**src/rtl/lsu_dmem_master_if.sv**
```systemverilog
//------------------------------------------------------------------------------
// Module : lsu_dmem_master_if
// Brief  : MEM-stage request/response and data-RAM port bundle for the LSU.
// Rev    : 1.0 - initial release
//------------------------------------------------------------------------------
`default_nettype none

interface lsu_dmem_master_if;
  logic        req_valid;
  logic        req_ready;
  logic        req_store;
  logic [2:0]  req_funct3;
  logic [31:0] req_addr;
  logic [31:0] req_wdata;
  logic        rsp_valid;
  logic [31:0] rsp_data;
  logic        rsp_err;
  logic [31:0] mem_addr;
  logic        mem_wen;
  logic [31:0] mem_wdata;
  logic [31:0] mem_rdata;

  modport master (
    input  req_valid, req_store, req_funct3, req_addr, req_wdata, mem_rdata,
    output req_ready, rsp_valid, rsp_data, rsp_err, mem_addr, mem_wen, mem_wdata
  );

  modport slave (
    output req_valid, req_store, req_funct3, req_addr, req_wdata, mem_rdata,
    input  req_ready, rsp_valid, rsp_data, rsp_err, mem_addr, mem_wen, mem_wdata
  );
endinterface

`default_nettype wire

```
**src/rtl/lsu_dmem_master.sv**
```systemverilog
//------------------------------------------------------------------------------
// Module : lsu_dmem_master
// Brief  : RV32I load/store unit driving a word-wide, single-write-enable RAM.
// Rev    : 1.0 - initial release
//------------------------------------------------------------------------------
`default_nettype none

module lsu_dmem_master #(
  parameter int DEPTH = 4096
) (
  input  logic                      clk,
  input  logic                      rst_n,
  lsu_dmem_master_if.master         io_dmem
);

  localparam logic [31:0] c_depth = 32'(DEPTH);

  typedef enum logic [2:0] {
    ST_IDLE     = 3'd0,
    ST_RD_ISSUE = 3'd1,
    ST_RD_WAIT  = 3'd2,
    ST_WR_ISSUE = 3'd3,
    ST_RESP     = 3'd4
  } state_t;

  state_t      r_state;
  state_t      w_state_nxt;

  logic        r_store;
  logic [2:0]  r_funct3;
  logic [1:0]  r_addr_lo;
  logic [15:0] r_wdata_lo;

  logic [31:0] r_mem_addr;
  logic        r_mem_wen;
  logic [31:0] r_mem_wdata;
  logic        r_rsp_valid;
  logic [31:0] r_rsp_data;
  logic        r_rsp_err;

  logic [31:0] w_mem_addr_nxt;
  logic        w_mem_wen_nxt;
  logic [31:0] w_mem_wdata_nxt;
  logic        w_rsp_valid_nxt;
  logic [31:0] w_rsp_data_nxt;
  logic        w_rsp_err_nxt;

  logic        w_accept;
  logic        w_f3_ok;
  logic        w_misalign;
  logic        w_range_err;
  logic        w_req_err;
  logic [7:0]  w_byte;
  logic [15:0] w_half;
  logic [31:0] w_load_data;
  logic [3:0]  w_lane_mask;
  logic [31:0] w_wdata_rep;
  logic [31:0] w_merged;

  assign w_accept = (r_state == ST_IDLE) && io_dmem.req_valid;

  // Request qualification, evaluated on the incoming (unlatched) request
  always_comb begin
    w_f3_ok = 1'b0;
    if (io_dmem.req_store) begin
      w_f3_ok = io_dmem.req_funct3 inside {3'b000, 3'b001, 3'b010};
    end else begin
      w_f3_ok = io_dmem.req_funct3 inside {3'b000, 3'b001, 3'b010, 3'b100, 3'b101};
    end
  end

  assign w_misalign  = ((io_dmem.req_funct3[1:0] == 2'b01) && io_dmem.req_addr[0]) ||
                       ((io_dmem.req_funct3[1:0] == 2'b10) && (io_dmem.req_addr[1:0] != 2'b00));
  assign w_range_err = {2'b00, io_dmem.req_addr[31:2]} >= c_depth;
  assign w_req_err   = !w_f3_ok || w_misalign || w_range_err;

  // Load lane extraction and extension
  always_comb begin
    w_byte = io_dmem.mem_rdata[7:0];
    case (r_addr_lo)
      2'd0:    w_byte = io_dmem.mem_rdata[7:0];
      2'd1:    w_byte = io_dmem.mem_rdata[15:8];
      2'd2:    w_byte = io_dmem.mem_rdata[23:16];
      default: w_byte = io_dmem.mem_rdata[31:24];
    endcase
    w_half = r_addr_lo[1] ? io_dmem.mem_rdata[31:16] : io_dmem.mem_rdata[15:0];
    case (r_funct3)
      3'b000:  w_load_data = {{24{w_byte[7]}}, w_byte};
      3'b001:  w_load_data = {{16{w_half[15]}}, w_half};
      3'b100:  w_load_data = {24'd0, w_byte};
      3'b101:  w_load_data = {16'd0, w_half};
      default: w_load_data = io_dmem.mem_rdata;
    endcase
  end

  // Sub-word store merge: replicate the new data across lanes, then pick per byte
  assign w_lane_mask = (r_funct3[1:0] == 2'b00) ? (4'b0001 << r_addr_lo)
                                                 : (r_addr_lo[1] ? 4'b1100 : 4'b0011);
  assign w_wdata_rep = r_funct3[0] ? {2{r_wdata_lo}} : {4{r_wdata_lo[7:0]}};

  for (genvar gi = 0; gi < 4; gi++) begin : g_merge
    assign w_merged[8*gi +: 8] = w_lane_mask[gi] ? w_wdata_rep[8*gi +: 8]
                                                 : io_dmem.mem_rdata[8*gi +: 8];
  end

  always_comb begin
    w_state_nxt     = r_state;
    w_mem_addr_nxt  = r_mem_addr;
    w_mem_wen_nxt   = 1'b0;
    w_mem_wdata_nxt = r_mem_wdata;
    w_rsp_valid_nxt = 1'b0;
    w_rsp_data_nxt  = 32'd0;
    w_rsp_err_nxt   = 1'b0;
    case (r_state)
      ST_IDLE: begin
        if (io_dmem.req_valid) begin
          if (w_req_err) begin
            w_state_nxt     = ST_RESP;
            w_rsp_valid_nxt = 1'b1;
            w_rsp_err_nxt   = 1'b1;
          end else begin
            w_mem_addr_nxt = {io_dmem.req_addr[31:2], 2'b00};
            if (io_dmem.req_store && (io_dmem.req_funct3 == 3'b010)) begin
              w_state_nxt     = ST_WR_ISSUE;
              w_mem_wen_nxt   = 1'b1;
              w_mem_wdata_nxt = io_dmem.req_wdata;
            end else begin
              w_state_nxt = ST_RD_ISSUE;
            end
          end
        end
      end
      ST_RD_ISSUE: w_state_nxt = ST_RD_WAIT;
      ST_RD_WAIT: begin
        if (r_store) begin
          w_state_nxt     = ST_WR_ISSUE;
          w_mem_wen_nxt   = 1'b1;
          w_mem_wdata_nxt = w_merged;
        end else begin
          w_state_nxt     = ST_IDLE;
          w_rsp_valid_nxt = 1'b1;
          w_rsp_data_nxt  = w_load_data;
        end
      end
      ST_WR_ISSUE: begin
        w_state_nxt     = ST_IDLE;
        w_rsp_valid_nxt = 1'b1;
      end
      ST_RESP: w_state_nxt = ST_IDLE;
      default: w_state_nxt = ST_IDLE;
    endcase
  end

  always_ff @(posedge clk) begin
    if (!rst_n) begin
      r_state     <= ST_IDLE;
      r_store     <= 1'b0;
      r_funct3    <= 3'd0;
      r_addr_lo   <= 2'd0;
      r_wdata_lo  <= 16'd0;
      r_mem_addr  <= 32'd0;
      r_mem_wen   <= 1'b0;
      r_mem_wdata <= 32'd0;
      r_rsp_valid <= 1'b0;
      r_rsp_data  <= 32'd0;
      r_rsp_err   <= 1'b0;
    end else begin
      r_state     <= w_state_nxt;
      r_mem_addr  <= w_mem_addr_nxt;
      r_mem_wen   <= w_mem_wen_nxt;
      r_mem_wdata <= w_mem_wdata_nxt;
      r_rsp_valid <= w_rsp_valid_nxt;
      r_rsp_data  <= w_rsp_data_nxt;
      r_rsp_err   <= w_rsp_err_nxt;
      if (w_accept) begin
        r_store    <= io_dmem.req_store;
        r_funct3   <= io_dmem.req_funct3;
        r_addr_lo  <= io_dmem.req_addr[1:0];
        r_wdata_lo <= io_dmem.req_wdata[15:0];
      end
    end
  end

  assign io_dmem.req_ready = (r_state == ST_IDLE);
  assign io_dmem.mem_addr  = r_mem_addr;
  assign io_dmem.mem_wen   = r_mem_wen;
  assign io_dmem.mem_wdata = r_mem_wdata;
  assign io_dmem.rsp_valid = r_rsp_valid;
  assign io_dmem.rsp_data  = r_rsp_data;
  assign io_dmem.rsp_err   = r_rsp_err;

endmodule

`default_nettype wire

```
**src/flat_wrapper.sv**
```systemverilog
// flat-port wrapper written by rule: the top's interface ports become plain ports
module lsu_dmem_master_flat 
#(
  parameter int DEPTH = 4096
)
  (clk, rst_n, io_dmem_req_valid, io_dmem_req_store, io_dmem_req_funct3, io_dmem_req_addr, io_dmem_req_wdata, io_dmem_mem_rdata, io_dmem_req_ready, io_dmem_rsp_valid, io_dmem_rsp_data, io_dmem_rsp_err, io_dmem_mem_addr, io_dmem_mem_wen, io_dmem_mem_wdata);
  lsu_dmem_master_if io_dmem_i ();
  input  logic clk;
  input  logic rst_n;
  input wire logic [$bits(io_dmem_i.req_valid)-1:0] io_dmem_req_valid;
  input wire logic [$bits(io_dmem_i.req_store)-1:0] io_dmem_req_store;
  input wire logic [$bits(io_dmem_i.req_funct3)-1:0] io_dmem_req_funct3;
  input wire logic [$bits(io_dmem_i.req_addr)-1:0] io_dmem_req_addr;
  input wire logic [$bits(io_dmem_i.req_wdata)-1:0] io_dmem_req_wdata;
  input wire logic [$bits(io_dmem_i.mem_rdata)-1:0] io_dmem_mem_rdata;
  output wire logic [$bits(io_dmem_i.req_ready)-1:0] io_dmem_req_ready;
  output wire logic [$bits(io_dmem_i.rsp_valid)-1:0] io_dmem_rsp_valid;
  output wire logic [$bits(io_dmem_i.rsp_data)-1:0] io_dmem_rsp_data;
  output wire logic [$bits(io_dmem_i.rsp_err)-1:0] io_dmem_rsp_err;
  output wire logic [$bits(io_dmem_i.mem_addr)-1:0] io_dmem_mem_addr;
  output wire logic [$bits(io_dmem_i.mem_wen)-1:0] io_dmem_mem_wen;
  output wire logic [$bits(io_dmem_i.mem_wdata)-1:0] io_dmem_mem_wdata;
  assign io_dmem_i.req_valid = io_dmem_req_valid;
  assign io_dmem_i.req_store = io_dmem_req_store;
  assign io_dmem_i.req_funct3 = io_dmem_req_funct3;
  assign io_dmem_i.req_addr = io_dmem_req_addr;
  assign io_dmem_i.req_wdata = io_dmem_req_wdata;
  assign io_dmem_i.mem_rdata = io_dmem_mem_rdata;
  assign io_dmem_req_ready = io_dmem_i.req_ready;
  assign io_dmem_rsp_valid = io_dmem_i.rsp_valid;
  assign io_dmem_rsp_data = io_dmem_i.rsp_data;
  assign io_dmem_rsp_err = io_dmem_i.rsp_err;
  assign io_dmem_mem_addr = io_dmem_i.mem_addr;
  assign io_dmem_mem_wen = io_dmem_i.mem_wen;
  assign io_dmem_mem_wdata = io_dmem_i.mem_wdata;
  lsu_dmem_master #(.DEPTH(DEPTH)) u_core (.clk(clk), .rst_n(rst_n), .io_dmem(io_dmem_i));
endmodule
```
**config.mk**
```make
export PLATFORM = ihp-sg13g2
export DESIGN_NAME = lsu_dmem_master_flat
export DESIGN_NICKNAME = d
export VERILOG_FILES = /design/src/rtl/lsu_dmem_master_if.sv /design/src/rtl/lsu_dmem_master.sv /design/src/flat_wrapper.sv
export SDC_FILE = /design/constraint.sdc
export NUM_CORES = 1
export LEC_CHECK = 0
export BUFFER_PORTS_ARGS = -buffer_cell sg13g2_buf_2
export CAP_MARGIN = 20
export CORE_UTILIZATION = 45
export CTS_CLUSTER_DIAMETER = 50
export DETAILED_ROUTE_END_ITERATION = 6
export PLACE_DENSITY = 0.71
export SYNTH_ARGS = -nofsm -noshare
export SYNTH_HDL_FRONTEND = slang
export SYNTH_SLANG_ARGS = --single-unit
```
**constraint.sdc**
```tcl
create_clock -name clk -period 1.4 [get_ports clk]
set_input_delay 0.07 -clock clk [delete_from_list [all_inputs] [get_ports clk]]
set_output_delay 0.07 -clock clk [all_outputs]
set_load 0.005 [all_outputs]
```
* After elaboration in Yosys (flattened, before gate mapping)
Index checks and enable logic that the tools add are counted.
** Word-level totals
- Register bits :: 122
- Latch bits :: 0
- Memory bits (writable) :: 0
- Memory bits (read-only) :: 0
- Input bits :: 103
- Output and inout bits :: 100
- Logic and storage cells :: 85
- Memories :: 0
** Operators by class
- $add $sub $neg :: 0
- Multiply operators :: 0
- Div/mod/pow operators :: 0
- Order comparisons :: 1
- Equal/unequal tests :: 18
- Shift-type cells :: 1
- Muxes and demuxes :: 30
- Bitwise operators :: 3
- Reduce and logical (&&, ||, !) cells :: 21
** Operator list (count)
- $mux 32 :: 5
- $pmux 32 s4 :: 1
- $pmux 32 s2 :: 1
- $mux 8 :: 4
- $ge 30x13->1 const B :: 1
- $pmux 8 s3 :: 1
- $mux 16 :: 1
- $eq 3x3->1 const B :: 4
- $eq 3x1->1 const B :: 3
- $eq 3x2->1 const B :: 3
- $logic_not 3->1 :: 3
- $pmux 3 s3 :: 1
- $mux 1 :: 8
- $mux 4 :: 2
- $mux 3 :: 2
- $reduce_and 5->1 :: 1
- $reduce_bool 5->1 :: 1
- $eq 2x1->1 const B :: 2
- $eq 2x2->1 const B :: 2
- $logic_and 1x1->1 :: 4
- $logic_not 2->1 :: 2
- $mux 2 :: 2
- $ne 2x1->1 const B :: 2
- $ne 2x2->1 const B :: 2
- other kinds (11) :: 16

* Depth between registers and ports, before layout
Gate-level depths: netlist (run 1).
- Depth in word-level cells :: 9
- Gate-level depth with buffers :: 9
- Gate-level depth less buffers :: 5

* Worst setup path before layout (run 1)
Ideal clock, no wire load.
- Kind :: input port to flip-flop
- Start :: input io_dmem_req_addr[28]
- End :: register u_core.r_mem_wdata[2] (netlist: u_core.io_dmem.mem_wdata[2])
- Library setup time :: 0.118 ns
- Arrival :: 1.040 ns
- Data required time :: 1.282 ns
- Setup slack :: 0.242 ns
- Stages :: 7
- Path buffers :: 2
- Cells stage by stage :: nor4_1 nand4_1 nor3_2 o21ai_1 buf_2 buf_4 mux2_1
** On the way
- Word-level cells in the longest chain between the ends :: 4
** RTL lines
- start: declaration :: line flat_wrapper.sv:13 : input wire logic [$bits(io_dmem_i.req_addr)-1:0] io_dmem_req_addr;
- $ge 30x13->1 :: line lsu_dmem_master.sv:74 : assign w_range_err = {2'b00, io_dmem.req_addr[31:2]} >= c_depth;
- $logic_or 1x1->1 :: line lsu_dmem_master.sv:75 : assign w_req_err = !w_f3_ok || w_misalign || w_range_err;
- $ne 2x2->1 (no source line)
- $reduce_and 5->1 (no source line)
- end signal: assignment :: line lsu_dmem_master.sv:171 : r_mem_wdata <= w_mem_wdata_nxt;
- end: declaration :: line lsu_dmem_master.sv:36 : logic [31:0] r_mem_wdata;
Every way passes these cells.
A chain may end at the register's enable or synchronous reset.

* Final worst setup path (run 1)
- Start :: input io_dmem_req_funct3[1]
- End :: register u_core.r_mem_wdata[23] (netlist: u_core.io_dmem.mem_wdata[23])
** On the way
- Word-level cells in the longest chain between the ends :: 8
- Elaborated cells between the ends (all ways) :: 20
- Classes of those cells :: 8 x eq/ne; 1 x mux; 11 x reduce/logical
** RTL lines
- start: declaration :: line flat_wrapper.sv:12 : input wire logic [$bits(io_dmem_i.req_funct3)-1:0] io_dmem_req_funct3;
- $eq 3x1->1, or another cell as far along :: line lsu_dmem_master.sv:66, lsu_dmem_master.sv:68
- $reduce_bool 5->1 / $reduce_bool 3->1 (equally long branches) :: line lsu_dmem_master.sv:68, lsu_dmem_master.sv:66
- $mux 1 :: line lsu_dmem_master.sv:65 : if (io_dmem.req_store) begin
- $logic_not 1->1 :: line lsu_dmem_master.sv:75
- $logic_or 1x1->1 (2 in a row) :: line lsu_dmem_master.sv:75
- $ne 2x2->1 (no source line)
- $reduce_and 5->1 (no source line) *
Every way passes the cells marked *; elsewhere a longest branch is shown, timed or not.

==> results of run 1 <==
## worst max-delay path by stage
stage / startpoint / endpoint / slack, ns / cells past startpoint
5_1_grt: u_core.r_state[1]$_SDFFE_PN0P_ / u_core.io_dmem.mem_wdata[23]$_SDFFE_PN0P_ / -0.02 / 8
4_1_cts: io_dmem_req_funct3[1] / u_core.io_dmem.mem_addr[11]$_SDFFE_PN0P_ / 0.06 / 8
3_3_place_gp: io_dmem_req_addr[28] / u_core.io_dmem.mem_addr[22]$_SDFFE_PN0P_ / 0.07 / 7
3_5_place_dp: io_dmem_req_addr[28] / u_core.io_dmem.mem_addr[11]$_SDFFE_PN0P_ / 0.01 / 7
6_report: io_dmem_req_funct3[1] / u_core.io_dmem.mem_wdata[23]$_SDFFE_PN0P_ / 0.09 / 9
2_1_floorplan: io_dmem_req_addr[28] / u_core.io_dmem.mem_wdata[2]$_SDFFE_PN0P_ / 0.24 / 7
## worst max-delay path: stages
cell	delay [ns]
sg13g2_dlygate4sd3_1	0.37
sg13g2_buf_2	0.10
sg13g2_o21ai_1	0.10
sg13g2_nand4_1	0.21
sg13g2_nor3_2	0.17
sg13g2_o21ai_1	0.09
sg13g2_buf_4	0.12
sg13g2_buf_1	0.17
sg13g2_mux2_1	0.17
## layout make-up
cell class,instances,area (um2)
Clock inverter,6,32.7
Tie cell,124,900
Timing Repair Buffer,354,3600
Fill cell,1210,7690
Inverter,29,158
Sequential cell,122,5980
Multi-Input combinational cell,470,4770
Clock buffer,49,1500
## where the power goes
part	internal, mW	switching, mW
logic	0.321	0.351
clock network	3.39	1.33
registers	4.77	0.0229
## metrics by stage
step,utilization,hold WS [ns],setup slack (ns),area (um2)
floorplan,-,0.176,0.242,12300
global placement,0.581,0.240,0.0686,14300
detailed placement,0.581,0.248,0.00991,14300
CTS,0.687,0.00611,0.0635,16900
global route,0.688,0.00758,-0.0243,16900
finish,0.688,0.0221,0.0879,16900
## Yosys cell counts
cell type        number  area [um2]
sg13g2_buf_1         46         334
sg13g2_nor2_2         2        21.8
sg13g2_or2_1          2        18.1
sg13g2_nor4_1         4        43.5
sg13g2_nand2b_1      19         172
sg13g2_nor3_1        10        90.7
sg13g2_and2_1        51         463
sg13g2_a21o_1        10         127
sg13g2_a22oi_1       25         271
sg13g2_nand4_1        2        21.8
sg13g2_a21oi_1      111        1010
sg13g2_dfrbpq_1     122        5980
sg13g2_tiehi          1        7.26
sg13g2_nor2_1        15         109
sg13g2_mux2_1        56        1020
sg13g2_buf_4          5        72.6
sg13g2_and3_1         8         102
sg13g2_o21ai_1       27         245
sg13g2_tielo          1        7.26
sg13g2_nor4_2         1        21.8
sg13g2_buf_2         10        90.7
sg13g2_nand2_1       67         486
sg13g2_nor2b_1       12         109
sg13g2_nor3_2         1        16.3
sg13g2_nand3_1       47         426
sg13g2_inv_1         29         158
## state kept, by name, indices dropped and copies added (netlist names)
register and flops:
u_core.io_dmem.rsp_data 32, u_core.r_state 3, u_core.r_funct3 3, u_core.io_dmem.rsp_err 1
u_core.io_dmem.mem_addr 30, u_core.io_dmem.rsp_valid 1, u_core.io_dmem.mem_wdata 32, u_core.r_addr_lo 2
u_core.r_wdata_lo 16, u_core.io_dmem.mem_wen 1, u_core.r_store 1
## what timing repair did
| item | 4_1_cts | 5_1_grt |
|---|---|---|
| hold endpoints to repair | 66 | 0 |
| setup buffers | 0 | 3 |
| setup endpoints to repair | 0 | 27 |
| hold buffers | 66 | 0 |
| gates resized for setup | 0 | 1 |
## routing by layer
metal   part of all wire  GRT usage  wire (um)
Metal5           0.00026          0          8
Metal4             0.037    0.00958       1130
Metal3              0.42      0.157      12700
Metal2              0.54      0.272      16500
## logic make-up (layout without fill, tap and decap cells)
group | after synthesis | count (layout) | synth area share
simple gates | 241 | 241 | 0.184
flops | 122 | 122 | 0.524
other cells | 2 | 124 | 0.00127
mux | 56 | 56 | 0.0890
buf+inv | 90 | 438 | 0.0574
compound gates | 173 | 173 | 0.145
==> results.py, run 1 <==
metrics = {
    "floorplanning": {
        "tapCellCount": 0,
        "core_region_area_mm2": 0.0246,
        "fp.dieArea_mm2": 0.0377,
        "ios": 203,
        "chipWidth_um": 194,
        "die-height_um": 194,
        "starting_density_of_the_core": 0.464,
        "rows": 41,
    },
    "sta": {
        "final-hold-violation-count": 0,
        "final-max-slew-violation-count": 0,
        "relative_slew_margins": 0.867,
        "timing.clock.skew_ns": 0.0101,
        "period_share": 0.937,
        "layout_min_cycle_time_ns": 1.31,
        "final-setup-viol-count": 0,
        "fin_tns_setup_ns": 0,
        "max_clock_freq_ghz": 0.762,
        "drv_fanout": 1,
        "max_slew.worst_pin.slew_ns": 0.334,
    },
    "power": {
        "static_leak_nw": 606,
        "power_density_mw_per_mm2": 602,
        "vdd_drop_max_uv": 14600,
        "design_power_total_mw": 10.2,
    },
    "cells_and_area": {
        "antenna_cells_inserted": 0,
        "final_layout_size_suffix_gt1_frac": 0.236,
        "syn2layout_area_growth_pct": 48.4,
        "mostFrequentLayoutCells": "sg13g2_buf_2 (215), sg13g2_dfrbpq_1 (122), sg13g2_tiehi (122), sg13g2_a21oi_1 (111), sg13g2_buf_1 (69)",
        "most_frequent_standard_cell_in_the_layout_excluding_fill_and_tap_cells": "sg13g2_buf_2",
        "design.final.nets": 1253,
        "instances_no_fill": 1154,
    },
    "cts": {
        "cts_htree_levels": 5,
        "clk_transition_reported_paths_ns": 0.02,
        "clock_tree.buffer_depth": 3,
        "cts.root.buffer_cell": "sg13g2_buf_8",
        "cts_inserted_buffers": 49,
        "tritoncts": "built",
        "cts_num_sinks": 122,
        "clk-insertion-delay-late_ns": 0.37,
    },
    "routing": {
        "routed_via_density": 5.36,
        "number_of_vias_after_detailed_routing": 6183,
        "wire_per_inst_um": 26.3,
        "postRouteWirelength_um": 30300,
        "final_antenna_net_count": 0,
        "drc": 0,
        "drt_first_iter_violations": 418,
        "drt_first_pass_iters": 5,
    },
    "hold_path": {
        "hold-path-endpoint": "u_core.io_dmem.mem_wdata[17]$_SDFFE_PN0P_",
        "holdCritPathClass": "in2reg",
        "min_path_cells": 4,
        "hp-start": "io_dmem_req_wdata[17]",
    },
    "synth": {
        "synth.cell_area_mm2": 0.0114,
        "synthesis.area_per_instance_um2": 16.7,
        "yosys_register_bits": 122,
        "yosysWarningCount": 1,
        "synth_sequential_area_ratio": 0.524,
        "post_syn_instances": 684,
        "netlist-cell-type-count": 26,
    },
    "setup_path": {
        "worstReg2RegStart": "u_core.r_state[0]$_SDFFE_PN0P_",
        "worst-r2r-setup-slack_ns": 0.10,
        "critPathRequiredTime_ns": 1.65,
        "critPathLaunchType": "input pin",
        "criticalPathCategory": "in2reg",
        "r2r-end": "u_core.io_dmem.mem_wdata[12]$_SDFFE_PN0P_",
        "worst_r2r_path_depth": 7,
        "maximum_fanout_count_along_the_critical_path": 7,
        "worstPathArrival_ns": 1.56,
        "worst_setup_path_end_kind": "flip-flop",
    },
    "run_status": {
        "violations_in_the_final_reports": "fanout limit",
        "outcome": "finished, violations left",
    },
    "placement": {
        "dp.cells": 1030,
        "dp.final_hpwl_um": 23100,
        "gp_congestion": 0.583,
        "placement.io_buffers": 200,
    },
    "global_route": {
        "grt_pass1_vias": 6324,
        "antenna_found_initial": 0,
        "grt_start_max_net_pins": 17,
        "globalRoute.totalOverflow": 0,
        "global_route_wire_length_before_repair_um": 44900,
        "track_usage": 0.106,
    },
    "run": {
        "max_capacitance_violation_total": 0,
    },
}
Power figures use the tool's default switching activity.
==> inputs of run 2 (changes only) <==
CELL_PAD_IN_SITES_DETAIL_PLACEMENT = 0   (was default)
CELL_PAD_IN_SITES_GLOBAL_PLACEMENT = 1   (was default)
CORE_ASPECT_RATIO = 1.4   (was default)
CORE_UTILIZATION = 41   (was 45)
PLACE_DENSITY = 0.82   (was 0.71)
==> results.py, run 2 (same netlist as run 1, synthesis figures left out) <==
metrics = {
    "sta": {
        "timing.clock.skew_ns": 0.00490,
        "drv_fanout": 1,
        "period_share": 0.926,
        "fin_worst_hold_slack_ns": 0.0649,
        "relative_slew_margins": 0.867,
        "final-max-slew-violation-count": 0,
        "layout_min_cycle_time_ns": 1.30,
        "rsz0062_at_grt": "true",
        "setup_slack_ns": 0.103,
        "final-setup-viol-count": 0,
        "max_clock_freq_ghz": 0.771,
        "max_slew.worst_pin.slew_ns": 0.333,
        "final-hold-violation-count": 0,
        "fin_tns_setup_ns": 0,
    },
    "hold_path": {
        "hold-path-endpoint": "u_core.io_dmem.mem_wdata[30]$_SDFFE_PN0P_",
        "hp-start": "io_dmem_req_wdata[30]",
        "holdCritPathClass": "in2reg",
        "min_path_cells": 4,
    },
    "global_route": {
        "global_route_wire_length_before_repair_um": 45900,
        "grt_start_max_net_pins": 17,
        "track_usage": 0.101,
        "globalRoute.totalOverflow": 0,
        "antenna_found_initial": 0,
        "grt_pass1_vias": 6359,
    },
    "setup_path": {
        "worstPathArrival_ns": 1.54,
        "critPathRequiredTime_ns": 1.65,
        "worstReg2RegStart": "u_core.r_state[0]$_SDFFE_PN0P_",
        "worst_setup_path_end_kind": "flip-flop",
        "maximum_fanout_count_along_the_critical_path": 8,
        "criticalPathCategory": "reg2reg",
        "worstSetupStartpoint": "u_core.r_state[0]$_SDFFE_PN0P_",
        "worst_r2r_path_depth": 8,
        "worst-r2r-setup-slack_ns": 0.10,
        "r2r-end": "u_core.io_dmem.mem_wdata[18]$_SDFFE_PN0P_",
        "critPathLaunchType": "flip-flop",
    },
    "cts": {
        "cts_inserted_buffers": 49,
        "tritoncts": "built",
        "clk_transition_reported_paths_ns": 0.02,
        "cts_htree_levels": 5,
        "cts_num_sinks": 122,
        "cts.root.buffer_cell": "sg13g2_buf_8",
        "clock_tree.buffer_depth": 3,
        "clk-insertion-delay-late_ns": 0.36,
    },
    "power": {
        "vdd_drop_max_uv": 13400,
        "power.share.clock": 0.464,
        "p_sw_mw": 1.74,
        "power.share.switching": 0.170,
        "internal_cell_power_mw": 8.50,
        "power_density_mw_per_mm2": 597,
        "share_comb_of_total_power": 0.068,
        "static_leak_nw": 753,
        "pwr-share-seq": 0.468,
        "design_power_total_mw": 10.2,
    },
    "floorplanning": {
        "tapCellCount": 0,
        "ios": 203,
        "chipWidth_um": 176,
        "starting_density_of_the_core": 0.421,
        "core_region_area_mm2": 0.0271,
        "fp.dieArea_mm2": 0.0409,
        "die-height_um": 232,
        "rows": 51,
    },
    "cells_and_area": {
        "antenna_cells_inserted": 0,
        "mostFrequentLayoutCells": "sg13g2_buf_2 (219), sg13g2_dfrbpq_1 (122), sg13g2_tiehi (122), sg13g2_a21oi_1 (110), sg13g2_dlygate4sd3_1 (72)",
        "syn2layout_area_growth_pct": 50.1,
        "design.final.nets": 1260,
        "instances_no_fill": 1161,
        "fillerInstances": 1394,
        "final_layout_size_suffix_gt1_frac": 0.245,
        "most_frequent_standard_cell_in_the_layout_excluding_fill_and_tap_cells": "sg13g2_buf_2",
    },
    "routing": {
        "drt_first_pass_iters": 5,
        "wire_per_inst_um": 26.9,
        "final_antenna_net_count": 0,
        "postRouteWirelength_um": 31200,
        "drt_first_iter_violations": 424,
        "number_of_vias_after_detailed_routing": 6274,
        "drc": 0,
        "routed_via_density": 5.40,
    },
    "placement": {
        "dp.final_hpwl_um": 24300,
        "gp_congestion": 0.569,
        "placement.io_buffers": 200,
        "dp.cells": 1030,
        "place_ws_ns": -0.0577,
    },
    "run": {
        "max_capacitance_violation_total": 0,
    },
    "run_status": {
        "violations_in_the_final_reports": "fanout limit",
        "outcome": "finished, violations left",
    },
}
[run 2: changes by cell type in the layout (fill, tap and decap cells not counted)]
cell / previous run / this run
sg13g2_a21oi_1: 111 / 110
sg13g2_a21oi_2: 0 / 1
sg13g2_buf_1: 69 / 61
sg13g2_buf_2: 215 / 219
sg13g2_buf_4: 3 / 4
sg13g2_buf_8: 34 / 38
sg13g2_dlygate4sd3_1: 66 / 72
sg13g2_nor2b_1: 12 / 11
sg13g2_nor2b_2: 0 / 1
sg13g2_nor3_1: 10 / 9
sg13g2_nor3_2: 1 / 2
[run 2: power groups by stage]
stage / Combinational, mW / Clock (mW) / Sequential [mW]
2_1_floorplan: 0.319 / 0 / 4.82
3_3_place_gp: 0.540 / 0 / 4.83
3_5_place_dp: 0.544 / 0 / 4.83
4_1_cts: 0.676 / 4.80 / 4.79
5_1_grt: 0.757 / 4.98 / 4.80
6_report: 0.692 / 4.75 / 4.80
[run 2: metal layers]
metal	vias to the layer above	GRT usage	routed length, um
Metal1	3267	-	-
Metal2	2813	0.275	17500
Metal3	192	0.139	12200
Metal4	2	0.00598	1440
Metal5	-	0	1
[run 2: worst max-delay path, stage by stage, from the launching register on]
cell,delay (ns)
sg13g2_dfrbpq_1,0.20
sg13g2_nor2_2,0.14
sg13g2_and2_1,0.17
sg13g2_buf_2,0.15
sg13g2_buf_2,0.15
sg13g2_buf_8,0.11
sg13g2_o21ai_1,0.07
sg13g2_a21oi_1,0.08
sg13g2_mux2_1,0.10
[run 2: cell type report]
cell class                 instances  area, um2  share of cell area
clock buffer                      49       1500              0.0878
clock inverter                     6       32.7             0.00191
inverter                          29        158             0.00921
multi-input combinational        470       4780               0.279
sequential                       122       5980               0.349
tie                              124        900              0.0525
timing repair buffer             361       3780               0.221
[run 2: worst max path at each step]
| stage | slack [ns] | to | cells past startpoint |
|---|---|---|---|
| floorplan | 0.24 | u_core.io_dmem.mem_wdata[2]$_SDFFE_PN0P_ | 7 |
| finish | 0.10 | u_core.io_dmem.mem_wdata[18]$_SDFFE_PN0P_ | 8 |
| CTS | 0.01 | u_core.io_dmem.mem_addr[27]$_SDFFE_PN0P_ | 8 |
| global route | -0.03 | u_core.io_dmem.mem_addr[26]$_SDFFE_PN0P_ | 8 |
| detailed placement | -0.06 | u_core.io_dmem.mem_addr[26]$_SDFFE_PN0P_ | 7 |
| global placement | -0.02 | u_core.io_dmem.mem_addr[27]$_SDFFE_PN0P_ | 7 |
[run 2: metrics by stage]
stage / util / area (um2)
finish: 0.632 / 17100
global route: 0.632 / 17100
CTS: 0.630 / 17100
detailed placement: 0.530 / 14400
global placement: 0.530 / 14400
floorplan: - / 12300
[run 2: timing repair]
item | in CTS | in global routing
setup buffers | 0 | 4
hold buffers | 72 | 0
setup endpoints to repair | 0 | 61
endpoints found under the hold margin | 72 | 0
resized for setup | 0 | 6
==> inputs of run 3 (changes only) <==
RECOVER_POWER = 50   (was default)
==> results.py, run 3 (same netlist as run 1, synthesis figures left out) <==
metrics = {
    "run_status": {
        "outcome": "finished, violations left",
        "violations_in_the_final_reports": "fanout limit",
    },
    "floorplanning": {
        "chipWidth_um": 176,
        "starting_density_of_the_core": 0.421,
        "fp.dieArea_mm2": 0.0409,
        "core_region_area_mm2": 0.0271,
        "ios": 203,
        "rows": 51,
        "die-height_um": 232,
        "tapCellCount": 0,
    },
    "hold_path": {
        "hold-path-endpoint": "u_core.io_dmem.mem_wdata[30]$_SDFFE_PN0P_",
        "hp-start": "io_dmem_req_wdata[30]",
        "min_path_cells": 4,
        "holdCritPathClass": "in2reg",
    },
    "global_route": {
        "grt_pass1_vias": 6359,
        "track_usage": 0.101,
        "grt_start_max_net_pins": 17,
        "antenna_found_initial": 0,
        "global_route_wire_length_before_repair_um": 45900,
        "globalRoute.totalOverflow": 0,
    },
    "routing": {
        "detailroute.wirelength.metal3_um": 12200,
        "routed_via_density": 5.42,
        "postRouteWirelength_um": 31100,
        "wire_per_inst_um": 26.8,
        "number_of_vias_after_detailed_routing": 6289,
        "final_antenna_net_count": 0,
        "drt_first_iter_violations": 423,
        "drc": 0,
        "metal2Wirelength_um": 17400,
        "wl_metal4_um": 1510,
        "drt_first_pass_iters": 4,
    },
    "placement": {
        "dp.final_hpwl_um": 24300,
        "gp_congestion": 0.569,
        "dp.cells": 1030,
        "placement.io_buffers": 200,
    },
    "setup_path": {
        "crit_path_frequent_cell": "sg13g2_buf_2",
        "worst_r2r_path_depth": 8,
        "worst-r2r-setup-slack_ns": 0.11,
        "criticalPathCategory": "reg2reg",
        "crit_path_top_delay_cell": "sg13g2_dfrbpq_1",
        "critPathLaunchType": "flip-flop",
        "worstPathArrival_ns": 1.54,
        "r2r-end": "u_core.io_dmem.mem_wdata[18]$_SDFFE_PN0P_",
        "worstReg2RegStart": "u_core.r_state[0]$_SDFFE_PN0P_",
        "critPathRequiredTime_ns": 1.65,
        "maximum_fanout_count_along_the_critical_path": 8,
        "worst_setup_path_end_kind": "flip-flop",
        "worstPathCellList": "nor2_2, and2_1, buf_2, buf_2, buf_8, o21ai_1, a21oi_1, mux2_1",
        "critical_path.max_stage_delay_ns": 0.21,
    },
    "power": {
        "power.share.clock": 0.464,
        "share_comb_of_total_power": 0.068,
        "pwr-share-seq": 0.468,
        "internal_cell_power_mw": 8.50,
        "vdd_drop_max_uv": 14000,
        "power.share.switching": 0.170,
        "static_leak_nw": 748,
        "p_sw_mw": 1.74,
        "power_density_mw_per_mm2": 604,
    },
    "run": {
        "max_capacitance_violation_total": 0,
    },
    "cts": {
        "clk-insertion-delay-late_ns": 0.36,
        "cts_htree_levels": 5,
        "cts.root.buffer_cell": "sg13g2_buf_8",
        "clock_tree.buffer_depth": 3,
        "cts_inserted_buffers": 49,
        "clk_transition_reported_paths_ns": 0.02,
        "cts_num_sinks": 122,
        "tritoncts": "built",
    },
    "sta": {
        "fin_tns_setup_ns": 0,
        "final-hold-violation-count": 0,
        "layout_min_cycle_time_ns": 1.29,
        "max_slew.worst_pin.slew_ns": 0.341,
        "relative_slew_margins": 0.864,
        "final-max-slew-violation-count": 0,
        "max_clock_freq_ghz": 0.772,
        "timing.clock.skew_ns": 0.00534,
        "final-setup-viol-count": 0,
        "period_share": 0.925,
        "drv_fanout": 1,
        "rsz0062_at_grt": "true",
    },
    "cells_and_area": {
        "syn2layout_area_growth_pct": 48.6,
        "antenna_cells_inserted": 0,
        "instances_no_fill": 1161,
        "final_layout_size_suffix_gt1_frac": 0.161,
        "design.final.nets": 1260,
        "fillerInstances": 1458,
        "most_frequent_standard_cell_in_the_layout_excluding_fill_and_tap_cells": "sg13g2_buf_1",
        "mostFrequentLayoutCells": "sg13g2_buf_1 (158), sg13g2_buf_2 (122), sg13g2_dfrbpq_1 (122), sg13g2_tiehi (122), sg13g2_a21oi_1 (110)",
    },
}
-- run 3: cell count changes in the layout (fill, tap and decap cells not counted) --
cell          change
sg13g2_buf_1     +97
sg13g2_buf_2     -97
-- run 3: per-layer routing --
metal | track usage | share of wire | vias up
Metal5 | 0 | 0.00061 | -
Metal4 | 0.00598 | 0.049 | 2
Metal3 | 0.139 | 0.39 | 199
Metal2 | 0.275 | 0.56 | 2823
Metal1 | - | - | 3265
-- run 3: through the flow --
stage | power [mW] | cell area (um2) | worst slack [ns] | hold slack [ns] | util
floorplan | 5.14 | 12300 | 0.242 | 0.176 | -
global placement | 5.37 | 14400 | -0.0158 | 0.241 | 0.530
detailed placement | 5.37 | 14400 | -0.0577 | 0.244 | 0.530
CTS | 10.3 | 17100 | 0.0119 | 0.0437 | 0.630
global route | 10.5 | 17000 | -0.0254 | 0.0568 | 0.626
finish | 10.2 | 17000 | 0.105 | 0.0646 | 0.626
-- run 3: cell type report --
class	count	area [um2]	share of cell area
clock buffers	49	1500	0.0887
tie cells	124	900	0.0531
clock inverters	6	32.7	0.00193
flip-flops and latches	122	5980	0.352
multi-input cells	470	4780	0.282
inverters	29	158	0.00931
repair buffers	361	3610	0.213
-- run 3: what timing repair did --
action                     CTS  global route
resized for setup            0             6
setup endpoints to repair    0            61
hold endpoints to repair    72             0
setup buffers                0             4
hold buffers                72             0
-- run 3: worst max-delay path, delay by kind of cell (launching register included) --
| family | cells | cell delay, ns |
|---|---|---|
| AOI/OAI and AO/OA | 2 | 0.15 |
| buffers and inverters | 3 | 0.40 |
| DFF | 1 | 0.21 |
| muxes | 1 | 0.10 |
| and+or+nand+nor | 2 | 0.31 |
-- run 3: worst max path at each step --
stage                              startpoint                                   endpoint  slack, ns
2_1_floorplan            io_dmem_req_addr[28]   u_core.io_dmem.mem_wdata[2]$_SDFFE_PN0P_       0.24
3_3_place_gp             io_dmem_req_addr[28]   u_core.io_dmem.mem_addr[27]$_SDFFE_PN0P_      -0.02
3_5_place_dp             io_dmem_req_addr[24]   u_core.io_dmem.mem_addr[26]$_SDFFE_PN0P_      -0.06
4_1_cts                 io_dmem_req_funct3[1]   u_core.io_dmem.mem_addr[27]$_SDFFE_PN0P_       0.01
5_1_grt        u_core.r_state[0]$_SDFFE_PN0P_   u_core.io_dmem.mem_addr[26]$_SDFFE_PN0P_      -0.03
6_report       u_core.r_state[0]$_SDFFE_PN0P_  u_core.io_dmem.mem_wdata[18]$_SDFFE_PN0P_       0.11
-- run 3: power by group through the flow --
stage / Sequential (mW) / Combinational, mW / Clock [mW]
after floorplan: 4.82 / 0.319 / 0
after global placement: 4.83 / 0.540 / 0
after detailed placement: 4.83 / 0.544 / 0
after CTS: 4.79 / 0.676 / 4.80
after global routing: 4.80 / 0.756 / 4.98
final: 4.80 / 0.692 / 4.75
